==> config.mk <==
export PLATFORM = ihp-sg13g2
export DESIGN_NAME = levinson_durbin_control
export DESIGN_NICKNAME = d
export VERILOG_FILES = /design/src/rtl/levinson_durbin_control_pkg.sv /design/src/rtl/levinson_durbin_control.sv
export SDC_FILE = /design/constraint.sdc
export NUM_CORES = 1
export LEC_CHECK = 0
export BUFFER_PORTS_ARGS = -buffer_cell sg13g2_buf_2
export CAP_MARGIN = 20
export CORE_MARGIN = 35
export CORE_UTILIZATION = 57
export CTS_BUF_LIST = sg13g2_buf_8 sg13g2_buf_16
export DETAILED_ROUTE_END_ITERATION = 6
export PLACE_DENSITY_LB_ADDON = 0.1
export SLEW_MARGIN = 20
export SYNTH_ARGS = -nofsm -noshare
export SYNTH_HDL_FRONTEND = slang
export SYNTH_SLANG_ARGS = --single-unit
==> constraint.sdc <==
create_clock -name clk_i -period 2.6 [get_ports clk_i]
set_input_delay 0.52 -clock clk_i [delete_from_list [all_inputs] [get_ports clk_i]]
set_output_delay 0.52 -clock clk_i [all_outputs]
set_load 0.01 [all_outputs]
==> src/rtl/levinson_durbin_control_pkg.sv <==
// Shared definitions for the order-10 Levinson-Durbin sequencing FSM:
// prediction order, derived select widths, state encoding and one-hot helper.
package levinson_durbin_control_pkg;

    localparam int ORDER = 10;
    localparam int R_W   = ORDER + 1;
    localparam int A_W   = ORDER;
    localparam int T_W   = ORDER - 1;
    localparam int CNT_W = 4;

    localparam logic [CNT_W-1:0] ORDER_C = CNT_W'(ORDER);

    typedef enum logic [2:0] {
        IDLE,
        INIT,
        QACC,
        KLD,
        UPD,
        WB,
        FIN,
        DONE
    } state_e;

    // Indices at or beyond width give an all-zero vector, so a stray index never selects.
    function automatic logic [R_W-1:0] onehot(input logic [CNT_W-1:0] index, input int width);
        logic [R_W-1:0] v;
        v = '0;
        for (int n = 0; n < R_W; n++) begin
            v[n] = (n < width) && (index == CNT_W'(n));
        end
        return v;
    endfunction

endpackage

==> src/rtl/levinson_durbin_control.sv <==
// Sequencer for the Levinson-Durbin recursion: runs once after reset, driving
// registered one-hot selects and load strobes into the shared arithmetic datapath.
module levinson_durbin_control
    import levinson_durbin_control_pkg::*;
(
    input  logic           clk_i,
    input  logic           rst_ni,
    output logic [R_W-1:0] r_rsel_o,
    output logic [A_W-1:0] a_rsel_o,
    output logic [A_W-1:0] a_wsel_o,
    output logic [T_W-1:0] temp_sel_o,
    output logic           out_sel_o,
    output logic           e_sel_o,
    output logic           q_sel_o,
    output logic           k_load_o,
    output logic           e_load_o
);

    state_e           state_q, state_d;
    logic [CNT_W-1:0] i_q, i_d;
    logic [CNT_W-1:0] j_q, j_d;
    logic             j_last_s;
    logic [CNT_W-1:0] i_minus_j_s;

    logic [R_W-1:0] r_rsel_q, r_rsel_d;
    logic [A_W-1:0] a_rsel_q, a_rsel_d;
    logic [A_W-1:0] a_wsel_q, a_wsel_d;
    logic [T_W-1:0] temp_sel_q, temp_sel_d;
    logic           out_sel_q, out_sel_d;
    logic           e_sel_q, e_sel_d;
    logic           q_sel_q, q_sel_d;
    logic           k_load_q, k_load_d;
    logic           e_load_q, e_load_d;

    assign j_last_s    = (j_q == (i_q - 4'd1));
    assign i_minus_j_s = i_d - j_d;

    // Next-state and i/j counter sequencing
    always_comb begin
        state_d = state_q;
        i_d     = i_q;
        j_d     = j_q;
        case (state_q)
            IDLE: begin
                state_d = INIT;
                i_d     = 4'd0;
                j_d     = 4'd0;
            end
            INIT: begin
                state_d = QACC;
                i_d     = 4'd1;
                j_d     = 4'd0;
            end
            QACC: begin
                if (j_last_s) begin
                    state_d = KLD;
                end else begin
                    j_d = j_q + 4'd1;
                end
            end
            KLD: begin
                j_d = 4'd1;
                if (i_q > 4'd1) begin
                    state_d = UPD;
                end else begin
                    state_d = FIN;
                end
            end
            UPD: begin
                if (j_last_s) begin
                    state_d = WB;
                    j_d     = 4'd1;
                end else begin
                    j_d = j_q + 4'd1;
                end
            end
            WB: begin
                if (j_last_s) begin
                    state_d = FIN;
                end else begin
                    j_d = j_q + 4'd1;
                end
            end
            FIN: begin
                if (i_q == ORDER_C) begin
                    state_d = DONE;
                end else begin
                    state_d = QACC;
                    i_d     = i_q + 4'd1;
                    j_d     = 4'd0;
                end
            end
            DONE: begin
                state_d = DONE;
            end
            default: begin
                state_d = IDLE;
                i_d     = 4'd0;
                j_d     = 4'd0;
            end
        endcase
    end

    // Decode from the state being entered, so the output register holds that state's selects
    always_comb begin
        r_rsel_d   = '0;
        a_rsel_d   = '0;
        a_wsel_d   = '0;
        temp_sel_d = '0;
        out_sel_d  = 1'b0;
        e_sel_d    = 1'b0;
        q_sel_d    = 1'b0;
        k_load_d   = 1'b0;
        e_load_d   = 1'b0;
        case (state_d)
            INIT: begin
                r_rsel_d = onehot(4'd0, R_W);
                e_load_d = 1'b1;
            end
            QACC: begin
                if (j_d == 4'd0) begin
                    r_rsel_d = onehot(i_d, R_W);
                    q_sel_d  = 1'b0;
                end else begin
                    r_rsel_d = onehot(i_minus_j_s, R_W);
                    a_rsel_d = A_W'(onehot(j_d - 4'd1, A_W));
                    q_sel_d  = 1'b1;
                end
            end
            KLD: begin
                k_load_d = 1'b1;
            end
            UPD: begin
                a_rsel_d   = A_W'(onehot(i_minus_j_s - 4'd1, A_W));
                temp_sel_d = T_W'(onehot(j_d - 4'd1, T_W));
            end
            WB: begin
                a_rsel_d   = A_W'(onehot(j_d - 4'd1, A_W));
                temp_sel_d = T_W'(onehot(j_d - 4'd1, T_W));
                a_wsel_d   = A_W'(onehot(j_d - 4'd1, A_W));
                out_sel_d  = 1'b0;
            end
            FIN: begin
                a_wsel_d  = A_W'(onehot(i_d - 4'd1, A_W));
                out_sel_d = 1'b1;
                e_sel_d   = 1'b1;
                e_load_d  = 1'b1;
            end
            default: begin
                r_rsel_d = '0;
            end
        endcase
    end

    // State, counters and output registers
    always_ff @(posedge clk_i or negedge rst_ni) begin
        if (!rst_ni) begin
            state_q    <= IDLE;
            i_q        <= 4'd0;
            j_q        <= 4'd0;
            r_rsel_q   <= '0;
            a_rsel_q   <= '0;
            a_wsel_q   <= '0;
            temp_sel_q <= '0;
            out_sel_q  <= 1'b0;
            e_sel_q    <= 1'b0;
            q_sel_q    <= 1'b0;
            k_load_q   <= 1'b0;
            e_load_q   <= 1'b0;
        end else begin
            state_q    <= state_d;
            i_q        <= i_d;
            j_q        <= j_d;
            r_rsel_q   <= r_rsel_d;
            a_rsel_q   <= a_rsel_d;
            a_wsel_q   <= a_wsel_d;
            temp_sel_q <= temp_sel_d;
            out_sel_q  <= out_sel_d;
            e_sel_q    <= e_sel_d;
            q_sel_q    <= q_sel_d;
            k_load_q   <= k_load_d;
            e_load_q   <= e_load_d;
        end
    end

    assign r_rsel_o   = r_rsel_q;
    assign a_rsel_o   = a_rsel_q;
    assign a_wsel_o   = a_wsel_q;
    assign temp_sel_o = temp_sel_q;
    assign out_sel_o  = out_sel_q;
    assign e_sel_o    = e_sel_q;
    assign q_sel_o    = q_sel_q;
    assign k_load_o   = k_load_q;
    assign e_load_o   = e_load_q;

endmodule

==> flow_summary.json, run 1 <==
{
  "ys.warnings.count": 1,
  "path_class": "reg -> reg",
  "yosysSeqAreaShare_pct": 48.77,
  "syn-instance-count": 345,
  "avgRoutedWirePerCell_um": 27.73,
  "initial_core_util_pct": 59.41,
  "status": "completed",
  "critical_path_required_ps": 2660,
  "rows": 25,
  "cp.arrival_ps": 2430,
  "drc_errors": 0,
  "synth_xor_area_share_pct": 2.627,
  "grt.total_usage_pct": 5.334,
  "end_kind": "flip-flop",
  "grt_pass1_wl_mm": 17.21,
  "fillCellCount": 493,
  "cts-hold-fix-buffers": 0,
  "switchingPower_mw": 0.2030,
  "final_cell_mix": "55 x dfrbpq_1, 49 x buf_2, 34 x o21ai_1, 28 x nor2_1",
  "vias": 2688,
  "synth_comb_area_leader": "simple AND/OR/NAND/NOR gates",
  "final_area_um2": 6133,
  "clk_latency_ps": 180,
  "placed_cell_area_um2": 5915,
  "synth_cell_types": 34,
  "power_frac_comb_pct": 0.9,
  "drt_iter0_drc": 180,
  "fmax_mhz": 421.3,
  "cts_resized": 0,
  "io_buffers": 46,
  "startpoint_type": "flip-flop",
  "multiInputGateArea_um2": 2518,
  "power_density_nw_per_um2": 259.6,
  "hpwlAfterDp_mm": 9.029,
  "cts-root-buf": "buf_8",
  "drt-total-wl_mm": 11.26,
  "clock-sinks": 55,
  "hold_violations": 0,
  "vias_per_cell": 6.621,
  "final_antenna_net_count": 0,
  "rsz0062_at_grt": "false",
  "yosys.area.top_type_share_pct": 48.77,
  "max_slew_margin_pct": 84.00,
  "clockBufferDepth": 2,
  "pwr-share-clk_pct": 28.1,
  "ios": 47,
  "drv_slew": 0,
  "yosys.area_share.simple_pct": 27.16,
  "taps": 0,
  "htreeDepth": 3,
  "die_area_um2": 28380,
  "synth.mux.area_fraction_pct": 2.299,
  "drive_gt1_share_pct": 16.01,
  "syn-mean-instance-area_um2": 16.01,
  "drt_first_pass_iters": 4,
  "cts_setup_buffers": 0,
  "nets": 409,
  "cp_max_fo": 7,
  "ys.flop_type": "dfrbpq_1",
  "core_area_um2": 9299,
  "grt-ovfl-total": 0,
  "path_clk_slew_ps": 30,
  "antenna_found_initial": 0,
  "leakagePower_nw": 223.8,
  "cts_made_buffers": 9,
  "setup_violations": 0,
  "pwr-share-seq_pct": 71.0,
  "cap_violations": 0,
  "synth-seq-cells": 55,
  "drv_fanout": 0,
  "fp.dieH_um": 168.5,
  "hold_class": "reg -> reg",
  "final_common_cell": "dfrbpq_1",
  "gp_congestion": 0.4875,
  "antennaDiodeCount": 0,
  "synthesis.nets": 347,
  "synth-compound-area-share_pct": 13.50,
  "post-route-period-util_pct": 91.29,
  "finClkSkew_ps": 3.741,
  "yosysTopAreaCell": "dfrbpq_1",
  "ir_worst_vdd_mv": 2.350,
  "power.share.switching_pct": 12.75,
  "cts_tree": "done",
  "first_global_vias": 2616,
  "synthTopCellsByArea": "dfrbpq_1 49%, o21ai_1 5.6%, nor2_1 3.7%",
  "setup_tns_ps": 0,
  "tightest_slew_ps": 401.1,
  "final-seq-area_um2": 2694,
  "die_width_um": 168.5,
  "min_period_ps": 2373,
  "synthesis.area_um2": 5525,
  "p_int_mw": 1.389,
  "syn_to_final_growth_pct": 11.00,
  "grt_max_degree": 9
}
## metal layers
| layer | share of wire [%] | routed length [um] | vias up | GRT usage (%) |
|---|---|---|---|---|
| Metal1 | - | - | 1358 | - |
| Metal2 | 51 | 5737 | 1254 | 13.08 |
| Metal3 | 45 | 5107 | 74 | 8.569 |
| Metal4 | 3.6 | 408 | 2 | 0.1700 |
| Metal5 | 0.036 | 4 | - | 0 |
## worst paths after layout
check                                      from                    end  slack [ps]  cells after the start
max                            i_q[3]$_DFF_PN0_  r_rsel_o[4]$_DFF_PN0_         230                      9
min in group asynchronous                rst_ni  r_rsel_o[1]$_DFF_PN0_         560                      1
max in group asynchronous                rst_ni  a_wsel_o[5]$_DFF_PN0_        1450                      4
max reg2reg                    i_q[3]$_DFF_PN0_  r_rsel_o[4]$_DFF_PN0_         230                      9
min reg2reg                state_q[0]$_DFF_PN0_   state_q[0]$_DFF_PN0_         350                      1
min                        state_q[0]$_DFF_PN0_   state_q[0]$_DFF_PN0_         350                      1
## worst max-delay path: stages (launching register included)
cell	delay, ps
dfrbpq_1	230
xnor2_1	170
and2_1	130
a221oi_1	160
a221oi_1	410
nand3_1	350
o21ai_1	140
o21ai_1	140
xnor2_1	290
and4_1	230
## power groups by stage
stage	registers (mW)	logic [mW]	clock network, mW
final	1.13	0.0138	0.448
after global routing	1.13	0.0154	0.481
after CTS	1.13	0.0143	0.457
after detailed placement	1.14	0.0142	0
after global placement	1.14	0.0139	0
after floorplan	1.14	0.0000363	0
## logic make-up (layout without fill, tap and decap cells)
kind of cell	Yosys count	count (layout)
AOI/OAI and AO/OA	73	73
DFF	55	55
muxes	7	7
buffers and inverters	37	98
and+or+nand+nor	163	163
xor gates and xnor gates	10	10
## final cells by class
| cell class | count | share of cell area, % |
|---|---|---|
| timing repair buffer | 73 | 10.09 |
| inverter | 15 | 1.361 |
| clock inverter | 1 | 0.08876 |
| clock buffer | 9 | 3.462 |
| sequential | 55 | 43.93 |
| multi-input combinational | 253 | 41.07 |
## registers in the layout, indices dropped and copies added, names as in the netlist
signal      flops
i_q             4
a_rsel_o       10
r_rsel_o       11
q_sel_o         1
temp_sel_o      9
e_sel_o         1
k_load_o        1
e_load_o        1
a_wsel_o       10
state_q         3
j_q             4
## through the flow
step	power [mW]	setup WS, ps	std cells	hold WS [ps]	utilization, %
after global placement	1.155	381.7	396	335.7	63.61
after global routing	1.626	54.65	406	392.8	65.95
after floorplan	1.142	738.1	345	307.5	-
final	1.592	226.5	406	353.3	65.95
after CTS	1.601	293.8	406	354.2	65.95
after detailed placement	1.155	294.0	396	344.6	63.61
## Yosys cell counts, types with 12 or more instances
master and count:
inv_1 14, nand2_1 24, nor3_1 18, nor2_1 28
nor2b_1 12, nand2b_1 12, dfrbpq_1 55, o21ai_1 34
a21o_1 12, nand3_1 19, buf_1 14, a21oi_1 17
Note: power is estimated with default switching activity, not from simulation.
==> run 2, diff against run 1 <==
Settings changed: PLACE_DENSITY_LB_ADDON 0.1 to 0.3, REMOVE_ABC_BUFFERS set to 1.
==> run 2 against run 1 <==
  * Flip-flop and latch count unchanged
  * Die area is the same
  * Sequential power hardly changed
  * Power hardly changed
  * Final area is 0.89% higher
  * Via count is 1.5% lower
  * Non-clock buffer count grew 8
  * Critical endpoint unchanged
  * Largest cell class unchanged
  * Highest routed layer is now Metal4
==> flow_summary.json, run 2 (synthesis results as in run 1) <==
{
  "grt-ovfl-total": 0,
  "drt-total-wl_mm": 10.96,
  "vias": 2647,
  "max_slew_margin_pct": 81.40,
  "taps": 0,
  "ir_worst_vdd_mv": 2.592,
  "pwr-share-seq_pct": 71.1,
  "worst_slack_ps": 323.3,
  "fp.dieH_um": 168.5,
  "drc_errors": 0,
  "status": "completed",
  "multiInputGateArea_um2": 2518,
  "dp.cells": 399,
  "hold_violations": 0,
  "leakagePower_nw": 222.2,
  "clk_latency_ps": 170,
  "r2r_setup_slack_ps": 320,
  "path_cells": "xnor2_1 > and2_1 > a221oi_1 > buf_1 > or4_1 > a221oi_1 > o21ai_1 > o21ai_1 > xnor2_1 > and4_1",
  "final_antenna_net_count": 0,
  "setup_tns_ps": 0,
  "drive_gt1_share_pct": 15.22,
  "cp_top_family": "compound AO/OA/AOI/OAI gates",
  "finalHoldWorstSlack_ps": 418.3,
  "grt.total_usage_pct": 5.112,
  "drv_fanout": 0,
  "grt_pass1_wl_mm": 16.71,
  "cap_violations": 0,
  "power_density_nw_per_um2": 257.1,
  "clockBufferDepth": 2,
  "setup_violations": 0,
  "cts-hold-fix-buffers": 0,
  "final_cell_mix": "55 x dfrbpq_1, 47 x buf_2, 34 x o21ai_1, 34 x buf_1, 28 x nor2_1",
  "rows": 25,
  "p_int_mw": 1.388,
  "rsz0062_at_grt": "false",
  "largest_reg_flops": 11,
  "initial_core_util_pct": 59.41,
  "path_clk_slew_ps": 30,
  "fmax_mhz": 439.2,
  "pwr-share-clk_pct": 28.1,
  "cts_made_buffers": 9,
  "nets": 417,
  "switchingPower_mw": 0.2022,
  "fillCellCount": 487,
  "cp_max_fo": 7,
  "final-seq-area_um2": 2694,
  "cp.arrival_ps": 2330,
  "first_global_vias": 2592,
  "critical_path_required_ps": 2650,
  "clock-sinks": 55,
  "path_buf_inv": 1,
  "max_stage_delay_ps": 300,
  "die_width_um": 168.5,
  "fin_util_pct": 66.54,
  "min_period_ps": 2277,
  "end_kind": "flip-flop",
  "path_class": "reg -> reg",
  "io_buffers": 46,
  "hold_class": "reg -> reg",
  "cts_tree": "done",
  "syn_to_final_growth_pct": 11.99,
  "place_ws_ps": 226.1,
  "vias_per_cell": 6.394,
  "hpwlAfterDp_mm": 8.759,
  "power.share.switching_pct": 12.71,
  "placed_cell_area_um2": 5931,
  "final_cells": 414,
  "avgRoutedWirePerCell_um": 26.48,
  "finClkSkew_ps": 4.408,
  "drt_first_pass_iters": 4,
  "startpoint_type": "flip-flop",
  "total_power_mw": 1.591,
  "htreeDepth": 3,
  "final_area_um2": 6187,
  "core_area_um2": 9299,
  "ios": 47,
  "worst_path_max_delay_cell": "xnor2_1",
  "grt_max_degree": 9,
  "final_common_cell": "dfrbpq_1",
  "tightest_slew_ps": 466.4,
  "drt_iter0_drc": 153,
  "drv_slew": 0,
  "antenna_found_initial": 0,
  "cts-root-buf": "buf_8",
  "post-route-period-util_pct": 87.57,
  "gp_congestion": 0.4751,
  "antennaDiodeCount": 0,
  "power_frac_comb_pct": 0.8,
  "die_area_um2": 28380
}
## run 2: cell count changes in the layout (fill, tap and decap cells not counted), sizes merged
| cell | delta |
|---|---|
| buf | +8 |
## run 2: power groups by stage
stage	combinational [mW]	sequential [mW]	clock, mW
after floorplan	0.0000316	1.14	0
after global placement	0.0130	1.14	0
after detailed placement	0.0137	1.14	0
after CTS	0.0137	1.13	0.463
after global routing	0.0148	1.13	0.494
final	0.0131	1.13	0.447
## run 2: worst paths after layout
| kind | cells past startpoint | from | end |
|---|---|---|---|
| setup / recovery | 10 | i_q[3]$_DFF_PN0_ | r_rsel_o[4]$_DFF_PN0_ |
| hold / removal | 3 | state_q[2]$_DFF_PN0_ | e_load_o$_DFF_PN0_ |
| setup reg to reg | 10 | i_q[3]$_DFF_PN0_ | r_rsel_o[4]$_DFF_PN0_ |
| hold reg to reg | 3 | state_q[2]$_DFF_PN0_ | e_load_o$_DFF_PN0_ |
| max in group asynchronous | 3 | rst_ni | r_rsel_o[2]$_DFF_PN0_ |
| min in group asynchronous | 1 | rst_ni | j_q[3]$_DFF_PN0_ |
## run 2: routing by layer
layer,GRT usage [%],vias to the layer above,wire [um]
Metal5,0,-,0
Metal4,0,0,525
Metal3,7.664,71,4546
Metal2,13.38,1199,5892
Metal1,-,1377,-
## run 2: worst reg2reg max path, delay by kind of cell (launching register included)
kind	cells	stage delay [ps]
flip-flops	1	240
buffers and inverters	1	150
AND/OR/NAND/NOR	3	580
XOR/XNOR	2	470
AO/OA/AOI/OAI	4	710
## run 2: timing repair
item,4_1_cts,5_1_grt
gates resized for setup,0,0
setup buffers,0,5
endpoints found under the setup margin,0,3
## run 2: cell type report
class	instances	area share (%)
clock buffer	9	3.431
clock inverter	1	0.08798
inverter	15	1.349
multi-input combinational	253	40.70
sequential	55	43.55
timing repair buffer	81	10.88
==> run 3, diff against run 2 <==
Settings changed: ABC_AREA set to 1, CORE_UTILIZATION 57 to 56.
==> run 3 against run 2 <==
  * First-iteration DRC count up 19%
  * Largest power group unchanged
  * Global-route usage shrank 0.24 points
  * Via count is 13% lower
  * Critical path type unchanged
  * Synthesized cell count is 3.2% lower
  * Die area is 4.7% lower
==> flow_summary.json, run 3 <==
{
  "startpoint_type": "flip-flop",
  "antennaDiodeCount": 0,
  "synthesis.area_um2": 4995,
  "yosysMostFrequentCell": "nand2_1",
  "yosysSeqAreaShare_pct": 53.94,
  "cts_made_buffers": 9,
  "cts_resized": 0,
  "worst_slack_ps": 391.4,
  "hold_violations": 0,
  "cp-startpoint": "i_q[0]$_DFF_PN0_",
  "r2r_cells": 15,
  "die_area_um2": 27040,
  "metal2_length_mm": 5.065,
  "power_density_nw_per_um2": 280.7,
  "yosys.area.top_type_share_pct": 53.94,
  "final_antenna_net_count": 0,
  "cp.arrival_ps": 2240,
  "ir_worst_vdd_mv": 3.711,
  "syn-instance-count": 334,
  "whs_path_depth": 2,
  "hpwlAfterDp_mm": 7.848,
  "grt_pass1_wl_mm": 14.70,
  "io_buffers": 46,
  "setup_violations": 0,
  "dp.cells": 389,
  "yosysTopAreaCell": "dfrbpq_1",
  "vias": 2299,
  "critical_path_required_ps": 2630,
  "placed_cell_area_um2": 5456,
  "rsz0062_at_grt": "false",
  "clock-sinks": 55,
  "antenna_found_initial": 0,
  "final_cell_mix": "69 x nand2_1, 55 x dfrbpq_1, 50 x nor2_1, 47 x buf_2, 44 x inv_1",
  "fin_util_pct": 66.48,
  "wl_metal4_um": 274,
  "vias_per_cell": 5.762,
  "drc_errors": 0,
  "syn-mean-instance-area_um2": 14.96,
  "clockBufferDepth": 2,
  "fillCellCount": 436,
  "max_slew_margin_pct": 82.25,
  "synth-seq-cells": 55,
  "status": "completed",
  "cts-root-buf": "buf_8",
  "end_kind": "flip-flop",
  "drt_first_pass_iters": 4,
  "hold_class": "reg -> reg",
  "taps": 0,
  "place_ws_ps": 446.2,
  "final-seq-area_um2": 2694,
  "gp_congestion": 0.5089,
  "synth_common_cells": "69 x nand2_1, 55 x dfrbpq_1, 50 x nor2_1, 43 x inv_1, 25 x o21ai_1",
  "avgRoutedWirePerCell_um": 24.37,
  "drive_gt1_share_pct": 18.80,
  "multiInputGateArea_um2": 1978,
  "final_area_um2": 5674,
  "ys.flop_type": "dfrbpq_1",
  "synthTopCellsByArea": "dfrbpq_1 54%, nand2_1 10%, nor2_1 7.3%",
  "synth_cell_types": 26,
  "leakagePower_nw": 208.8,
  "metal3WireLength_mm": 4.360,
  "nets": 402,
  "fmax_mhz": 452.8,
  "ys.warnings.count": 1,
  "grt_max_degree": 9,
  "cts_tree": "done",
  "drt-total-wl_mm": 9.725,
  "drv_fanout": 0,
  "cts_setup_buffers": 0,
  "grt-ovfl-total": 0,
  "min-delay-start": "j_q[2]$_DFF_PN0_",
  "path_clk_slew_ps": 30,
  "post-route-period-util_pct": 84.94,
  "htreeDepth": 3,
  "cp_max_fo": 8,
  "final_cells": 399,
  "timing.rr.start": "i_q[0]$_DFF_PN0_",
  "cts-hold-fix-buffers": 0,
  "rows": 24,
  "finClkSkew_ps": 2.991,
  "tightest_slew_ps": 445.0,
  "cap_violations": 0,
  "setup_tns_ps": 0,
  "path_class": "reg -> reg",
  "syn_to_final_growth_pct": 13.59,
  "clk_latency_ps": 170,
  "min_period_ps": 2209,
  "final_common_cell": "nand2_1",
  "drv_slew": 0,
  "die_width_um": 164.4,
  "first_global_vias": 2251,
  "drt_iter0_drc": 182,
  "grt.total_usage_pct": 4.871,
  "core_area_um2": 8535,
  "ios": 47,
  "largest_reg_flops": 11,
  "fp.dieH_um": 164.4,
  "initial_core_util_pct": 58.52
}
run 3: final cells by class:
class                           instances  share of cell area (%)
Clock buffer                            9                   3.742
Clock inverter                          1                 0.09594
Inverter                               48                   4.765
Multi-Input combinational cell        227                   34.86
Sequential cell                        55                   47.49
Timing Repair Buffer                   59                   9.050
run 3: layer usage:
layer | up-vias | track usage, % | part of all wire (%)
Metal1 | 1217 | - | -
Metal2 | 1037 | 11.89 | 52
Metal4 | 2 | 0 | 2.8
Metal5 | - | 0 | 0.26
Metal3 | 43 | 7.997 | 45
run 3: kinds of logic (layout without fill, tap and decap cells):
kind of cell	after synthesis	in the layout	share of synthesized area [%]
buffers and inverters	52	117	6.466
AO/OA/AOI/OAI	39	39	7.664
AND/OR/NAND/NOR	178	178	29.02
flip-flops	55	55	53.94
XOR/XNOR	10	10	2.906
run 3: per-stage QoR:
stage                     power (mW)  hold slack, ps
after CTS                      1.605           389.2
after floorplan                1.142           330.7
after global placement         1.154           378.7
final                          1.592           387.2
after global routing           1.627           431.2
after detailed placement       1.155           380.0
run 3: worst paths after layout:
check	slack, ps	end
worst max-delay path	390	temp_sel_o[6]$_DFF_PN0_
worst min-delay path	390	j_q[2]$_DFF_PN0_
worst max register to register	390	temp_sel_o[6]$_DFF_PN0_
worst min register to register	390	j_q[2]$_DFF_PN0_
max in group asynchronous	1370	i_q[2]$_DFF_PN0_
min in group asynchronous	560	r_rsel_o[4]$_DFF_PN0_
run 3: where the power goes:
part	total, mW	internal, mW	switching [mW]
registers	1.13	1.13	0
logic	0.0131	0.00237	0.0107
clock network	0.449	0.256	0.193
total	1.59	1.39	0.204
run 3: worst max-delay path: stages (launching register included):
cell	delay, ps
dfrbpq_1	290
inv_2	90
nand2_1	60
nand3_1	70
nand2_1	50
nand2_1	70
nor2_2	110
nand2_2	90
o21ai_1	380
inv_2	120
nor2_2	70
inv_2	50
nor2_1	190
nor2_1	110
buf_1	160
nor3_1	140
